$ cat src/rtl/block_row_packer.sv
// Write-side sequencer for the 8x8 LineBuffer transpose: packs a serial sample stream
// into 8-lane rows with a write strobe, then issues 8 column read strobes per block.

module block_row_packer_lane #(
    parameter int DATA_W = 12
) (
    input  logic              clk,
    input  logic              rst_n,
    input  logic              we,
    input  logic [DATA_W-1:0] d,
    output logic [DATA_W-1:0] q
);
    always_ff @(posedge clk or negedge rst_n) begin
        if (!rst_n)  q <= '0;
        else if (we) q <= d;
    end
endmodule

module block_row_packer #(
    parameter int DATA_W = 12,
    parameter int N      = 8
) (
    input  logic              i_clk,
    input  logic              i_rst_n,
    input  logic [DATA_W-1:0] i_data,
    input  logic              i_valid,
    output logic              o_ready,
    input  logic              i_drain_en,
    output logic [DATA_W-1:0] o_row0,
    output logic [DATA_W-1:0] o_row1,
    output logic [DATA_W-1:0] o_row2,
    output logic [DATA_W-1:0] o_row3,
    output logic [DATA_W-1:0] o_row4,
    output logic [DATA_W-1:0] o_row5,
    output logic [DATA_W-1:0] o_row6,
    output logic [DATA_W-1:0] o_row7,
    output logic              o_wr,
    output logic              o_rd,
    output logic [2:0]        o_row_idx,
    output logic [2:0]        o_col_idx,
    output logic              o_block_done
);
    typedef enum logic {FILL, DRAIN} state_t;

    localparam logic [2:0] LAST = 3'(N - 1);

    state_t                   state, state_nxt;
    logic [2:0]               col_cnt, row_cnt, rd_cnt;
    logic                     wr, done, xfer, rd;
    logic [N-1:0]             lane_we;
    logic [N-1:0][DATA_W-1:0] lanes;

    always_ff @(posedge i_clk or negedge i_rst_n) begin
        if (!i_rst_n) state <= FILL;
        else          state <= state_nxt;
    end

    always_comb begin
        state_nxt = state;
        xfer      = i_valid & (state == FILL);
        // Read held off while the row-7 write strobe is still on the bus.
        rd        = (state == DRAIN) & i_drain_en & ~wr;
        case (state)
            FILL:  if (xfer && row_cnt == LAST && col_cnt == LAST) state_nxt = DRAIN;
            DRAIN: if (rd && rd_cnt == LAST)                       state_nxt = FILL;
            default: state_nxt = FILL;
        endcase
    end

    // Counters wrap 7->0 on their own, so a completed block leaves all three at zero.
    always_ff @(posedge i_clk or negedge i_rst_n) begin
        if (!i_rst_n) begin
            col_cnt <= '0;
            row_cnt <= '0;
            rd_cnt  <= '0;
            wr      <= 1'b0;
            done    <= 1'b0;
        end else begin
            wr   <= xfer && col_cnt == LAST;
            done <= rd && rd_cnt == LAST;
            if (xfer) begin
                col_cnt <= col_cnt + 3'd1;
                if (col_cnt == LAST) row_cnt <= row_cnt + 3'd1;
            end
            if (rd) rd_cnt <= rd_cnt + 3'd1;
        end
    end

    for (genvar k = 0; k < N; k++) begin : g_lane
        assign lane_we[k] = xfer && (col_cnt == 3'(k));
        block_row_packer_lane #(.DATA_W(DATA_W)) u_lane (
            .clk  (i_clk),
            .rst_n(i_rst_n),
            .we   (lane_we[k]),
            .d    (i_data),
            .q    (lanes[k])
        );
    end

    assign o_ready      = (state == FILL);
    assign o_wr         = wr;
    assign o_rd         = rd;
    assign o_row_idx    = row_cnt;
    assign o_col_idx    = rd_cnt;
    assign o_block_done = done;
    assign o_row0       = lanes[0];
    assign o_row1       = lanes[1];
    assign o_row2       = lanes[2];
    assign o_row3       = lanes[3];
    assign o_row4       = lanes[4];
    assign o_row5       = lanes[5];
    assign o_row6       = lanes[6];
    assign o_row7       = lanes[7];
endmodule

$ cat config.mk
export PLATFORM = asap7
export DESIGN_NAME = block_row_packer
export DESIGN_NICKNAME = d
export VERILOG_FILES = /design/src/rtl/block_row_packer.sv
export SDC_FILE = /design/constraint.sdc
export NUM_CORES = 1
export LEC_CHECK = 0
export BUFFER_PORTS_ARGS = -buffer_cell BUFx4_ASAP7_75t_R
export CAP_MARGIN = 30
export CORE_AREA = 1 1 13.2 13.4
export CORNER = WC
export DETAILED_ROUTE_END_ITERATION = 7
export DIE_AREA = 0 0 14.2 14.4
export PLACE_DENSITY = 0.77
export SYNTH_ARGS = -nofsm -noshare
export SYNTH_HDL_FRONTEND = slang
export SYNTH_HIERARCHICAL = 1
export SYNTH_MINIMUM_KEEP_SIZE = 0
export SYNTH_SLANG_ARGS = --single-unit
$ cat constraint.sdc
# times in ps, capacitances in fF
create_clock -name i_clk -period 390 [get_ports i_clk]
set_clock_uncertainty 10 [all_clocks]
set_input_delay 0 -clock i_clk [delete_from_list [all_inputs] [get_ports i_clk]]
set_output_delay 0 -clock i_clk [all_outputs]
set_load 1 [all_outputs]
==> results by stage, run 1 <==
Run status:
- The flow ran to the end, and the final reports show no timing, DRC or antenna violations.

Layout:
- Leaving out fill and tap cells, the most frequent cell in the layout is BUFx4_ASAP7_75t_R.
- The net count of the finished layout is 754.
- The final cell utilization of the core is 63.3%.
- The area growth from synthesis to layout is 28.9%.
- The total of fill cells in the finished design is 743.
- The repair_antennas step left the layout with diodes totalling 0.
- The fraction of layout cells with a size suffix above 1 is 35.8%.
- Leaving out fill and tap cells, the most frequent cells in the layout are 130 x BUFx4_ASAP7_75t_R, 109 x INVx1_ASAP7_75t_R, 108 x DFFASRHQNx1_ASAP7_75t_R, 108 x TIEHIx1_ASAP7_75t_R, 98 x NOR2x1_ASAP7_75t_R.

Route:
- For this block, wires on M2 add up to 508 µm.
- In this run the remaining antenna-violating nets after routing total 0.
- Across all layers, the routed design uses 4949 vias.
- The first-iteration detailed-routing DRC count is 137.
- The via density per instance is 5.94.
- Summed over all nets, wire length on M4 after detailed routing comes to 210 µm.
- The final layout contains routed wiring with a total length of 1530 µm.
- After detailed routing, the M3 layer carries 751 µm of wire.
- In the routed design, unresolved DRC markers number 0.
- Dividing the detail-routed wire length by the instance count gives 1.84 µm.
- For this run, the detailed router's first-pass iteration total came to 3.

Placed design:
- The congestion estimate from routability-driven global placement came to 0.577.
- Buffers placed on the I/O ports in this run total 121.
- The half-perimeter wire length of the detailed placement result is 1060 µm.

Synthesis:
- The synthesized netlist devotes 14.7% of its cell area to simple gates.
- Summing the areas of all compound-gate instances in the mapped netlist gives 13.2% of the synthesized area.
- In the post-synthesis netlist, the biggest area contributors are DFFASRHQNx1_ASAP7_75t_R 57%, NOR2x1_ASAP7_75t_R 12%, AO21x2_ASAP7_75t_R 9.0%.
- The count of distinct cell types in the synthesized netlist is 22.
- Summing the areas of all fa, ha and maj instances in the mapped netlist gives 0% of the synthesized area.
- The number of flip-flops and latches in the synthesized netlist is 108.
- After synthesis, the largest family of logic cells by area is simple AND/OR/NAND/NOR gates.
- The xor and xnor fraction of the mapped netlist area is 1.81%.
- The average footprint of a synthesized cell is 0.151 µm².
- The share of the yosys chip area belonging to registers is 56.5%.
- Of the post-synthesis cell area, the dominant cell type holds 56.5%.
- The synthesized instance count is 480.
- The cell type with the largest total area after synthesis is DFFASRHQNx1_ASAP7_75t_R.
- Yosys printed 40 warnings.
- The cell area that synthesis handed to floorplanning was 72.4 µm².

Power:
- Internal power comes to 895 µW.
- The leakage dissipation is 889 nW.
- Of the total power, the share spent switching nets is 32.1%.
- In this run the power density over the cells is 14100 mW/mm².
- Across the VDD grid, the largest voltage drop is 3.41 mV.
- The power consumption is 1.32 mW.
- The sequential power share is 41.5%.
- The combinational cell fraction of total power is 48.4%.
- The clock group share of total power is 10.1%.
- The power dissipated by switching net loads is 424 µW.

Clocking:
- The root buffer selected by CTS is BUFx4_ASAP7_75t_R.
- Clock-pin slew was measured on the worst setup and hold paths at 46 ps.
- The H-tree generated during clock tree synthesis spans 3 levels.
- The clock reaches the later pin of the worst-skew pair after 95 ps.
- TritonCTS built the clock tree.
- The clock buffer count from CTS is 9.
- The maximum buffer depth of the clock tree is 2.
- The clock sink count is 108.

Global routing:
- The number of global-route vias before repair came to 4666.
- Entering global routing, the biggest net connects 38 pins.
- The first global-routing pass estimated 2390 µm of wire.
- The total overflow left after global routing is 0.
- In the global route stage, overall resource usage came out at 9.38%.

Worst setup path:
- Of all nets on the critical path, the largest fanout is 24.
- At the worst endpoint, the required time is 450 ps.
- The worst setup path is captured at a register.
- By startpoint and endpoint, the worst setup path is classified as reg -> reg.
- The worst setup path is launched from a register.
- Data on the critical path arrives at its endpoint at 433 ps.

Timing:
- The slew of the pin with the lowest slew margin is 250 ps.
- The count of pins over their slew limit is 0.
- The number of hold violations in the final report is 0.
- Setup violations remaining at the end of the flow were counted as 0.
- Dividing the final minimum period by the clock period gives 95.8%.
- Setup repair after global routing left no endpoint under its margin.
- The clock period could shrink to 374 ps.
- After routing, the total negative slack on setup checks comes to 0 ps.
- Derived from the worst setup path, the maximum achievable clock frequency is 2680 MHz.
- The worst slew slack as a fraction of its limit is 21.9%.

Floorplanning:
- The area of the placeable core is 148 µm².
- The die covers 204 µm².
- The floorplan step set the die width to 14.2 µm.
- The die is 14.4 µm tall.
- Once the floorplan was initialized, standard cells occupied 49.1% of the core.
- In this run the count of I/O pins placed on the die edge is 122.
- The floorplan row count is 45.

Min path:
- The worst hold path belongs to the class in -> reg.

Job:
- The number of violations of the max-capacitance limit is 0.
[path summary, 6_finish.rpt]
path	cells past startpoint	slack, ps	to	startpoint
min in group asynchronous	6	16	g_lane[5].u_lane/q[6]$_DFFE_PN0P_	i_rst_n
max in group asynchronous	7	188	g_lane[1].u_lane/q[8]$_DFFE_PN0P_	i_rst_n
setup / recovery	7	16	g_lane[4].u_lane/q[4]$_DFFE_PN0P_	state$_DFF_PN0_
hold reg to reg	2	103	g_lane[0].u_lane/q[1]$_DFFE_PN0P_	g_lane[0].u_lane/q[1]$_DFFE_PN0P_
setup reg to reg	7	16	g_lane[4].u_lane/q[4]$_DFFE_PN0P_	state$_DFF_PN0_
hold / removal	4	7	g_lane[7].u_lane/q[11]$_DFFE_PN0P_	i_data[11]
[final cells by class]
type / count / area, µm² / area share [%]
Clock buffer: 12 / 1.27 / 1.36
Clock inverter: 4 / 0.394 / 0.421
Inverter: 109 / 4.77 / 5.10
Multi-Input combinational cell: 226 / 21.6 / 23.1
Sequential cell: 108 / 40.9 / 43.8
Tap cell: 90 / 2.62 / 2.81
Tie cell: 108 / 4.72 / 5.06
Timing Repair Buffer: 176 / 17.1 / 18.3
[metal layers]
metal	GRT usage, %	vias up	part of all wire, %
M1	-	1824	-
M2	21.6	2663	33
M3	18.5	392	49
M4	2.61	70	14
M5	3.52	0	4.1
M6	0	0	0
M7	0	-	0
[synth_stat cells (all sizes together)]
cell	number
AO32	1
OAI21	1
AND4	1
OR4	2
AND3	8
AO21	96
AND2	2
OR5	1
OR3	5
NOR2	99
DFFASRHQN	108
XNOR2	8
BUF	28
TIEHI	9
INV	109
NAND2	2
[sequential cells by signal (all words and copies together) (netlist names)]
signal           flops
col_cnt              3
g_lane.u_lane/q     96
o_block_done         1
o_col_idx            3
o_row_idx            3
o_wr                 1
state                1
[cells by family after synthesis]
family	count (synthesis)
buffers and inverters	137
AO/OA/AOI/OAI	98
other	9
XOR/XNOR	8
AND/OR/NAND/NOR	120
flip-flops	108
[stage by stage]
step           instance area [µm²]  setup slack [ps]  hold slack (ps)  cells
2_1_floorplan                 76.8              5.77            -38.2    579
3_3_place_gp                  88.8              35.2             40.8    778
3_5_place_dp                  88.8              28.1             42.0    778
4_1_cts                       93.2              19.2             2.67    830
5_1_grt                       93.4              6.73             1.67    833
6_report                      93.4              16.3             6.85    833
[critical path, stage by stage, from the launching register on]
cell and delay [ps]:
DFFASRHQNx1_ASAP7_75t_R 102, BUFx3_ASAP7_75t_R 41, NAND2x2_ASAP7_75t_R 21, NOR2x1_ASAP7_75t_R 23, AND3x1_ASAP7_75t_R 36, BUFx5_ASAP7_75t_R 57
NOR2x1_ASAP7_75t_R 24, AO21x2_ASAP7_75t_R 29
[power by group through the flow]
stage,clock (mW),combinational [mW],sequential [mW]
final,0.134,0.639,0.548
after global routing,0.142,0.671,0.556
after CTS,0.135,0.643,0.547
after detailed placement,0,0.635,0.553
after global placement,0,0.625,0.552
after floorplan,0,0.411,0.533
[timing repair]
item	4_1_cts	5_1_grt
hold endpoints to repair	155	3
hold buffers	35	3
setup buffers	1	0
endpoints found under the setup margin	1	0
(Power assumes the default switching activity.)
==> inputs of run 2 (changes only) <==
Settings changed: CTS_BUF_LIST set to BUFx8_ASAP7_75t_R BUFx16f_ASAP7_75t_R.
==> results by stage, run 2 (synthesis results as in run 1) <==
Run status:
- Outcome: finished, final reports clean (unchanged).

Worst setup path:
- The required time of the critical path came to 430 ps (was 450 ps).
- The slowest cell on the critical path was DFFASRHQNx1_ASAP7_75t_R (unchanged).
- The start-to-end type of the worst setup path is reg -> reg (unchanged).
- The top fanout value on the critical path is 24 (unchanged).
- Cell Chain, Critical Path: NAND2x2, NOR2x1, AND3x1, BUFx5, NOR2x1, AO21x2 (was BUFx3, NAND2x2, NOR2x1, AND3x1, BUFx5, NOR2x1, AO21x2).
- The critical path capture point type was a register (unchanged).
- The most frequent cell on the critical path is NOR2x1_ASAP7_75t_R (unchanged).
- The worst path arrival time came to 408 ps (was 433 ps).
- The delay of the slowest cell on the worst path is 115 ps (was 102 ps).
- The startpoint type of the worst setup path is a register (unchanged).

Power:
- The combinational cell fraction of total power came to 47.5% (was 48.4%).
- The switching share of power came to 31.8% (was 32.1%).
- The cell area power density is 14400 mW/mm² (was 14100 mW/mm²).
- The leakage dissipation was 891 nW (was 889 nW).
- The sequential power share is 41.0% (was 41.5%).
- The power dissipated by switching net loads was 426 µW (was 424 µW).
- The peak ir drop on the vdd network is 3.50 mV (was 3.41 mV).
- The clock group share of total power is 11.5% (was 10.1%).
- The total internal power is 914 µW (was 895 µW).

Layout:
- The number of flip-flops under the largest register name is 96 (unchanged).
- The fraction of layout cells with a size suffix above 1 is 34.8% (was 35.8%).
- The leading cell type in the layout, fill and taps excluded is BUFx4_ASAP7_75t_R (unchanged).
- The area growth from synthesis to layout came to 28.7% (was 28.9%).
- The antenna cell count came to 0 (unchanged).
- Top library cells by usage in the layout, fill and taps aside: 121 x BUFx4_ASAP7_75t_R, 111 x INVx1_ASAP7_75t_R, 108 x DFFASRHQNx1_ASAP7_75t_R, 108 x TIEHIx1_ASAP7_75t_R, 98 x NOR2x1_ASAP7_75t_R (was 130 x BUFx4_ASAP7_75t_R, 109 x INVx1_ASAP7_75t_R, 108 x DFFASRHQNx1_ASAP7_75t_R, 108 x TIEHIx1_ASAP7_75t_R, 98 x NOR2x1_ASAP7_75t_R).
- The register name with the most flops is g_lane.u_lane/q (unchanged).
- The post-layout net count is 746 (was 754).

Route:
- The count of TritonRoute iterations in the first routing pass came to 3 (unchanged).
- The sum of routed wire length over all layers came to 1510 µm (was 1530 µm).
- The detailed-routed wire length on M4 was 206 µm (was 210 µm).
- The total via count in the routed design is 4890 (was 4949).
- The remaining antenna violation count is 0 (unchanged).
- The number of DRC violations after detailed routing is 0 (unchanged).
- The first-iteration detailed-routing DRC count is 127 (was 137).
- The wire length on M2 is 517 µm (was 508 µm).
- The via density per instance is 5.93 (was 5.94).
- The routed wire length per instance is 1.84 µm (about the same).
- The total M3 wirelength after detailed routing is 728 µm (was 751 µm).

Placed design:
- The half-perimeter wire length of the detailed placement result came to 1060 µm (unchanged).
- The worst slack after detailed placement came to 28.1 ps (unchanged).
- The final weighted congestion in routability-driven placement came to 0.577 (unchanged).
- The port buffer count is 121 (unchanged).

Global routing:
- The largest net degree at the start of global routing was 53 (was 38).
- The total global routing track utilization was 9.32% (was 9.38%).
- The first-pass GRT wire length came to 2380 µm (was 2390 µm).
- The number of global-route vias before repair is 4639 (was 4666).
- The leftover overflow at the end of global routing is 0 (unchanged).

Clocking:
- The CTS tree is built (unchanged).
- The number of buffers inserted for hold repair after clock tree synthesis is 31 (was 35).
- The H-tree level count is 3 (unchanged).
- The insertion delay of the later-clocked pin in the worst-skew pair came to 78 ps (was 95 ps).
- The post-CTS setup buffer count is 0 (was 1).
- The clock sink count is 108 (unchanged).
- The clock buffer count from CTS was 9 (unchanged).
- The clock transition at the register clock pins on the worst setup and hold paths after CTS is 28 ps (was 46 ps).
- The maximum buffer depth of the clock tree was 2 (unchanged).
- The root buffer selected by CTS is BUFx8_ASAP7_75t_R (was BUFx4_ASAP7_75t_R).

Timing:
- The sum of negative setup slack is 0 ps (unchanged).
- The slew of the pin with the lowest slew margin is 110 ps (was 250 ps).
- The final period demand of the worst path is 368 ps (was 374 ps).
- The maximum clock rate was 2720 MHz (was 2680 MHz).
- The number of hold violations in the final report is 0 (unchanged).
- The final critical-path share of the clock period came to 94.3% (was 95.8%).
- The worst slew slack as a fraction of its limit is 65.6% (was 21.9%).
- The count of pins over their slew limit was 0 (unchanged).
- Unrepaired setup endpoints after global routing: false (unchanged).
- The smallest setup slack after layout is 22.2 ps (was 16.3 ps).
- The total of endpoints with negative setup slack in the final report came to 0 (unchanged).

Floorplanning:
- The die area is 204 µm² (unchanged).
- The starting density of the core is 49.1% (unchanged).
- The die height came to 14.4 µm (unchanged).
- The area of the placeable core is 148 µm² (unchanged).
- The floorplan row count is 45 (unchanged).
- The x dimension of the die is 14.2 µm (unchanged).
- The number of I/O pins was 122 (unchanged).

Min path:
- The class of the most critical hold timing path is in -> reg (unchanged).

Job:
- The number of violations of the max-capacitance limit is 0 (unchanged).
run 2: critical path, delay by kind of cell, from the launching register on:
| kind | cells | cell delay [ps] |
|---|---|---|
| compound gates | 1 | 29 |
| buf+inv | 1 | 55 |
| flops | 1 | 115 |
| simple gates | 4 | 122 |
run 2: final cells by class:
type / count / area [µm²]
multi-input cells: 226 / 21.6
inverters: 109 / 4.77
flip-flops and latches: 108 / 40.9
clock buffers: 9 / 1.57
clock inverters: 7 / 0.539
repair buffers: 168 / 16.5
fillers: 735 / 54.4
tie cells: 108 / 4.72
well taps: 90 / 2.62
run 2: worst paths after layout:
path,endpoint,from,slack (ps),depth (start not counted)
setup / recovery,g_lane[4].u_lane/q[4]$_DFFE_PN0P_,state$_DFF_PN0_,22,6
hold / removal,o_block_done$_DFF_PN0_,i_drain_en,10,5
setup reg to reg,g_lane[4].u_lane/q[4]$_DFFE_PN0P_,state$_DFF_PN0_,22,6
hold reg to reg,g_lane[0].u_lane/q[1]$_DFFE_PN0P_,g_lane[0].u_lane/q[1]$_DFFE_PN0P_,104,2
max in group asynchronous,g_lane[0].u_lane/q[9]$_DFFE_PN0P_,i_rst_n,294,5
min in group asynchronous,g_lane[5].u_lane/q[2]$_DFFE_PN0P_,i_rst_n,19,5
run 2: routing by layer:
| metal | share of wire [%] | GRT usage (%) |
|---|---|---|
| M5 | 4.1 | 3.10 |
| M6 | 0 | 0 |
| M4 | 14 | 3.05 |
| M2 | 34 | 21.8 |
| M7 | 0 | 0 |
| M3 | 48 | 18.1 |
run 2: stage by stage:
stage | cells | instance area, µm² | util (%) | hold slack (ps) | power, mW
global placement | 778 | 88.8 | 60.1 | 40.8 | 1.18
finish | 825 | 93.3 | 63.2 | 9.62 | 1.34
global route | 825 | 93.3 | 63.2 | 8.92 | 1.39
floorplan | 579 | 76.8 | - | -38.2 | 0.944
detailed placement | 778 | 88.8 | 60.1 | 42.0 | 1.19
CTS | 825 | 93.3 | 63.2 | 8.81 | 1.35
run 2: power groups by stage:
stage / registers (mW) / clock network [mW] / logic (mW)
after floorplan: 0.533 / 0 / 0.411
after global placement: 0.552 / 0 / 0.625
after detailed placement: 0.553 / 0 / 0.635
after CTS: 0.549 / 0.155 / 0.642
after global routing: 0.558 / 0.163 / 0.669
final: 0.550 / 0.154 / 0.636
==> inputs of run 3 (changes only) <==
Settings changed: BUFFER_PORTS_ARGS -buffer_cell BUFx4_ASAP7_75t_R to -buffer_cell BUFx2_ASAP7_75t_R, TNS_END_PERCENT set to 5.
==> results by stage, run 3 (synthesis results as in run 1) <==
Worst setup path:
- The top fanout value on the critical path is 24 (unchanged).
- The startpoint type of the worst setup path is a register (unchanged).
- The reg-to-reg startpoint is col_cnt[0]$_DFFE_PN0P_ (was state$_DFF_PN0_).
- The first element of the critical path is col_cnt[0]$_DFFE_PN0P_ (was state$_DFF_PN0_).
- The start-to-end type of the worst setup path is reg -> reg (unchanged).
- The slack of the worst reg-to-reg path is 19 ps (was 22 ps).
- The required time of the critical path is 451 ps (was 430 ps).
- The critical path capture point type is a register (unchanged).
- The worst path arrival time is 432 ps (was 408 ps).

Clocking:
- The clock buffer count from CTS came to 9 (unchanged).
- The CTS tree is built (unchanged).
- The post-CTS setup buffer count is 0 (unchanged).
- The clock sink count was 108 (unchanged).
- The clock transition at the register clock pins on the worst setup and hold paths after CTS is 27 ps (was 28 ps).
- The number of buffers inserted for hold repair after clock tree synthesis is 31 (unchanged).
- The root buffer selected by CTS is BUFx8_ASAP7_75t_R (unchanged).
- The maximum buffer depth of the clock tree is 2 (unchanged).
- The insertion delay of the later-clocked pin in the worst-skew pair is 77 ps (was 78 ps).
- The H-tree level count is 3 (unchanged).

Floorplanning:
- The x dimension of the die was 14.2 µm (unchanged).
- The starting density of the core is 49.1% (unchanged).
- The die height is 14.4 µm (unchanged).
- The floorplan row count was 45 (unchanged).
- The area of the placeable core came to 148 µm² (unchanged).
- The number of I/O pins was 122 (unchanged).
- The die area is 204 µm² (unchanged).

Layout:
- The final cell utilization of the core is 60.8% (was 63.2%).
- The area growth from synthesis to layout is 23.8% (was 28.7%).
- The antenna cell count came to 0 (unchanged).
- The number of cells in the finished layout apart from fillers is 824 (was 825).
- The post-route cell area came to 89.7 µm² (was 93.3 µm²).
- The post-layout net count is 746 (unchanged).
- The leading cell type in the layout, fill and taps excluded is BUFx2_ASAP7_75t_R (was BUFx4_ASAP7_75t_R).
- The fraction of layout cells with a size suffix above 1 is 34.6% (was 34.8%).
- The number of flip-flops under the largest register name was 96 (unchanged).
- Top library cells by usage in the layout, fill and taps aside: 155 x BUFx2_ASAP7_75t_R, 112 x INVx1_ASAP7_75t_R, 108 x DFFASRHQNx1_ASAP7_75t_R, 108 x TIEHIx1_ASAP7_75t_R, 98 x NOR2x1_ASAP7_75t_R (was 121 x BUFx4_ASAP7_75t_R, 111 x INVx1_ASAP7_75t_R, 108 x DFFASRHQNx1_ASAP7_75t_R, 108 x TIEHIx1_ASAP7_75t_R, 98 x NOR2x1_ASAP7_75t_R).
- The register name with the most flops is g_lane.u_lane/q (unchanged).

Global routing:
- The leftover overflow at the end of global routing is 0 (unchanged).
- The largest net degree at the start of global routing is 52 (was 53).
- The number of global-route vias before repair came to 4588 (was 4639).
- The total global routing track utilization is 9.22% (was 9.32%).
- The first-pass GRT wire length came to 2350 µm (was 2380 µm).

Min path:
- The startpoint of the worst hold path is i_drain_en (unchanged).
- The class of the most critical hold timing path is in -> reg (unchanged).

Route:
- The routed wire length per instance is 1.84 µm (about the same).
- The via density per instance is 5.96 (was 5.93).
- The sum of routed wire length over all layers is 1510 µm (unchanged).
- The detailed-routed wire length on M4 is 189 µm (was 206 µm).
- The remaining antenna violation count is 0 (unchanged).
- The wire length on M2 is 530 µm (was 517 µm).
- The first-iteration detailed-routing DRC count came to 132 (was 127).
- The total via count in the routed design is 4913 (was 4890).
- The number of DRC violations after detailed routing is 0 (unchanged).
- The count of TritonRoute iterations in the first routing pass is 3 (unchanged).
- The total M3 wirelength after detailed routing is 734 µm (was 728 µm).

Placed design:
- The cell area after placement was 85.2 µm² (was 88.8 µm²).
- The instance count after placement with tap cells included is 777 (was 778).
- The final weighted congestion in routability-driven placement is 0.576 (was 0.577).
- The half-perimeter wire length of the detailed placement result came to 1040 µm (was 1060 µm).
- The port buffer count is 121 (unchanged).

Run status:
- Outcome: finished, final reports clean (unchanged).

Timing:
- The final critical-path share of the clock period is 95.1% (was 94.3%).
- Unrepaired setup endpoints after global routing: false (unchanged).
- The sum of negative setup slack is 0 ps (unchanged).
- The final period demand of the worst path was 371 ps (was 368 ps).
- The maximum clock rate is 2700 MHz (was 2720 MHz).
- The slew of the pin with the lowest slew margin is 127 ps (was 110 ps).
- The total of endpoints with negative setup slack in the final report is 0 (unchanged).
- The number of hold violations in the final report is 0 (unchanged).
- The worst slew slack as a fraction of its limit came to 60.3% (was 65.6%).
- The count of pins over their slew limit is 0 (unchanged).

Power:
- The power consumption is 1.26 mW (was 1.34 mW).
- The cell area power density is 14000 mW/mm² (was 14400 mW/mm²).
- The power dissipated by switching net loads is 418 µW (was 426 µW).
- The total internal power was 837 µW (was 914 µW).
- The switching share of power was 33.3% (was 31.8%).
- The leakage dissipation was 788 nW (was 891 nW).
- The clock group share of total power is 11.9% (was 11.5%).
- The combinational cell fraction of total power is 44.6% (was 47.5%).
- The peak ir drop on the vdd network was 3.74 mV (was 3.50 mV).
- The sequential power share was 43.6% (was 41.0%).

Job:
- The number of violations of the max-capacitance limit came to 0 (unchanged).
-- run 3: final cells by class --
class	instances	area, µm²
multi-input cells	226	21.6
tie cells	108	4.72
clock buffers	10	1.75
inverters	109	4.77
clock inverters	5	0.262
flip-flops and latches	108	40.9
fillers	754	57.9
well taps	90	2.62
repair buffers	168	13.1
-- run 3: per-stage QoR --
| step | setup slack [ps] | hold WS (ps) |
|---|---|---|
| 6_report | 19.0 | 7.93 |
| 5_1_grt | 8.47 | 7.08 |
| 4_1_cts | 21.6 | 0.474 |
| 3_5_place_dp | 25.7 | 39.0 |
| 3_3_place_gp | 32.6 | 38.8 |
| 2_1_floorplan | 5.77 | -38.2 |
-- run 3: critical path, stage by stage (launching register included) --
cell,delay [ps]
DFFASRHQNx1_ASAP7_75t_R,131
INVx1_ASAP7_75t_R,46
AND3x1_ASAP7_75t_R,47
BUFx5_ASAP7_75t_R,58
NOR2x1_ASAP7_75t_R,28
AO21x2_ASAP7_75t_R,41
-- run 3: per-layer routing --
metal | track usage (%) | vias to the layer above | share of wire [%]
M6 | 0 | 0 | 0
M5 | 3.36 | 0 | 3.9
M7 | 0 | - | 0
M2 | 21.4 | 2663 | 35
M1 | - | 1806 | -
M3 | 18.1 | 373 | 48
M4 | 2.55 | 71 | 12
-- run 3: final timing paths --
path / depth (start not counted) / end
max: 5 / g_lane[1].u_lane/q[5]$_DFFE_PN0P_
min: 4 / o_col_idx[0]$_DFFE_PN0P_
max reg2reg: 5 / g_lane[1].u_lane/q[5]$_DFFE_PN0P_
min reg2reg: 2 / g_lane[2].u_lane/q[0]$_DFFE_PN0P_
max in group asynchronous: 5 / g_lane[2].u_lane/q[4]$_DFFE_PN0P_
min in group asynchronous: 5 / g_lane[2].u_lane/q[7]$_DFFE_PN0P_
-- run 3: power groups by stage --
stage | clock, mW | sequential (mW) | combinational [mW]
final | 0.149 | 0.547 | 0.560
after global routing | 0.159 | 0.555 | 0.591
after CTS | 0.150 | 0.546 | 0.564
after detailed placement | 0 | 0.550 | 0.557
after global placement | 0 | 0.548 | 0.548
after floorplan | 0 | 0.533 | 0.411
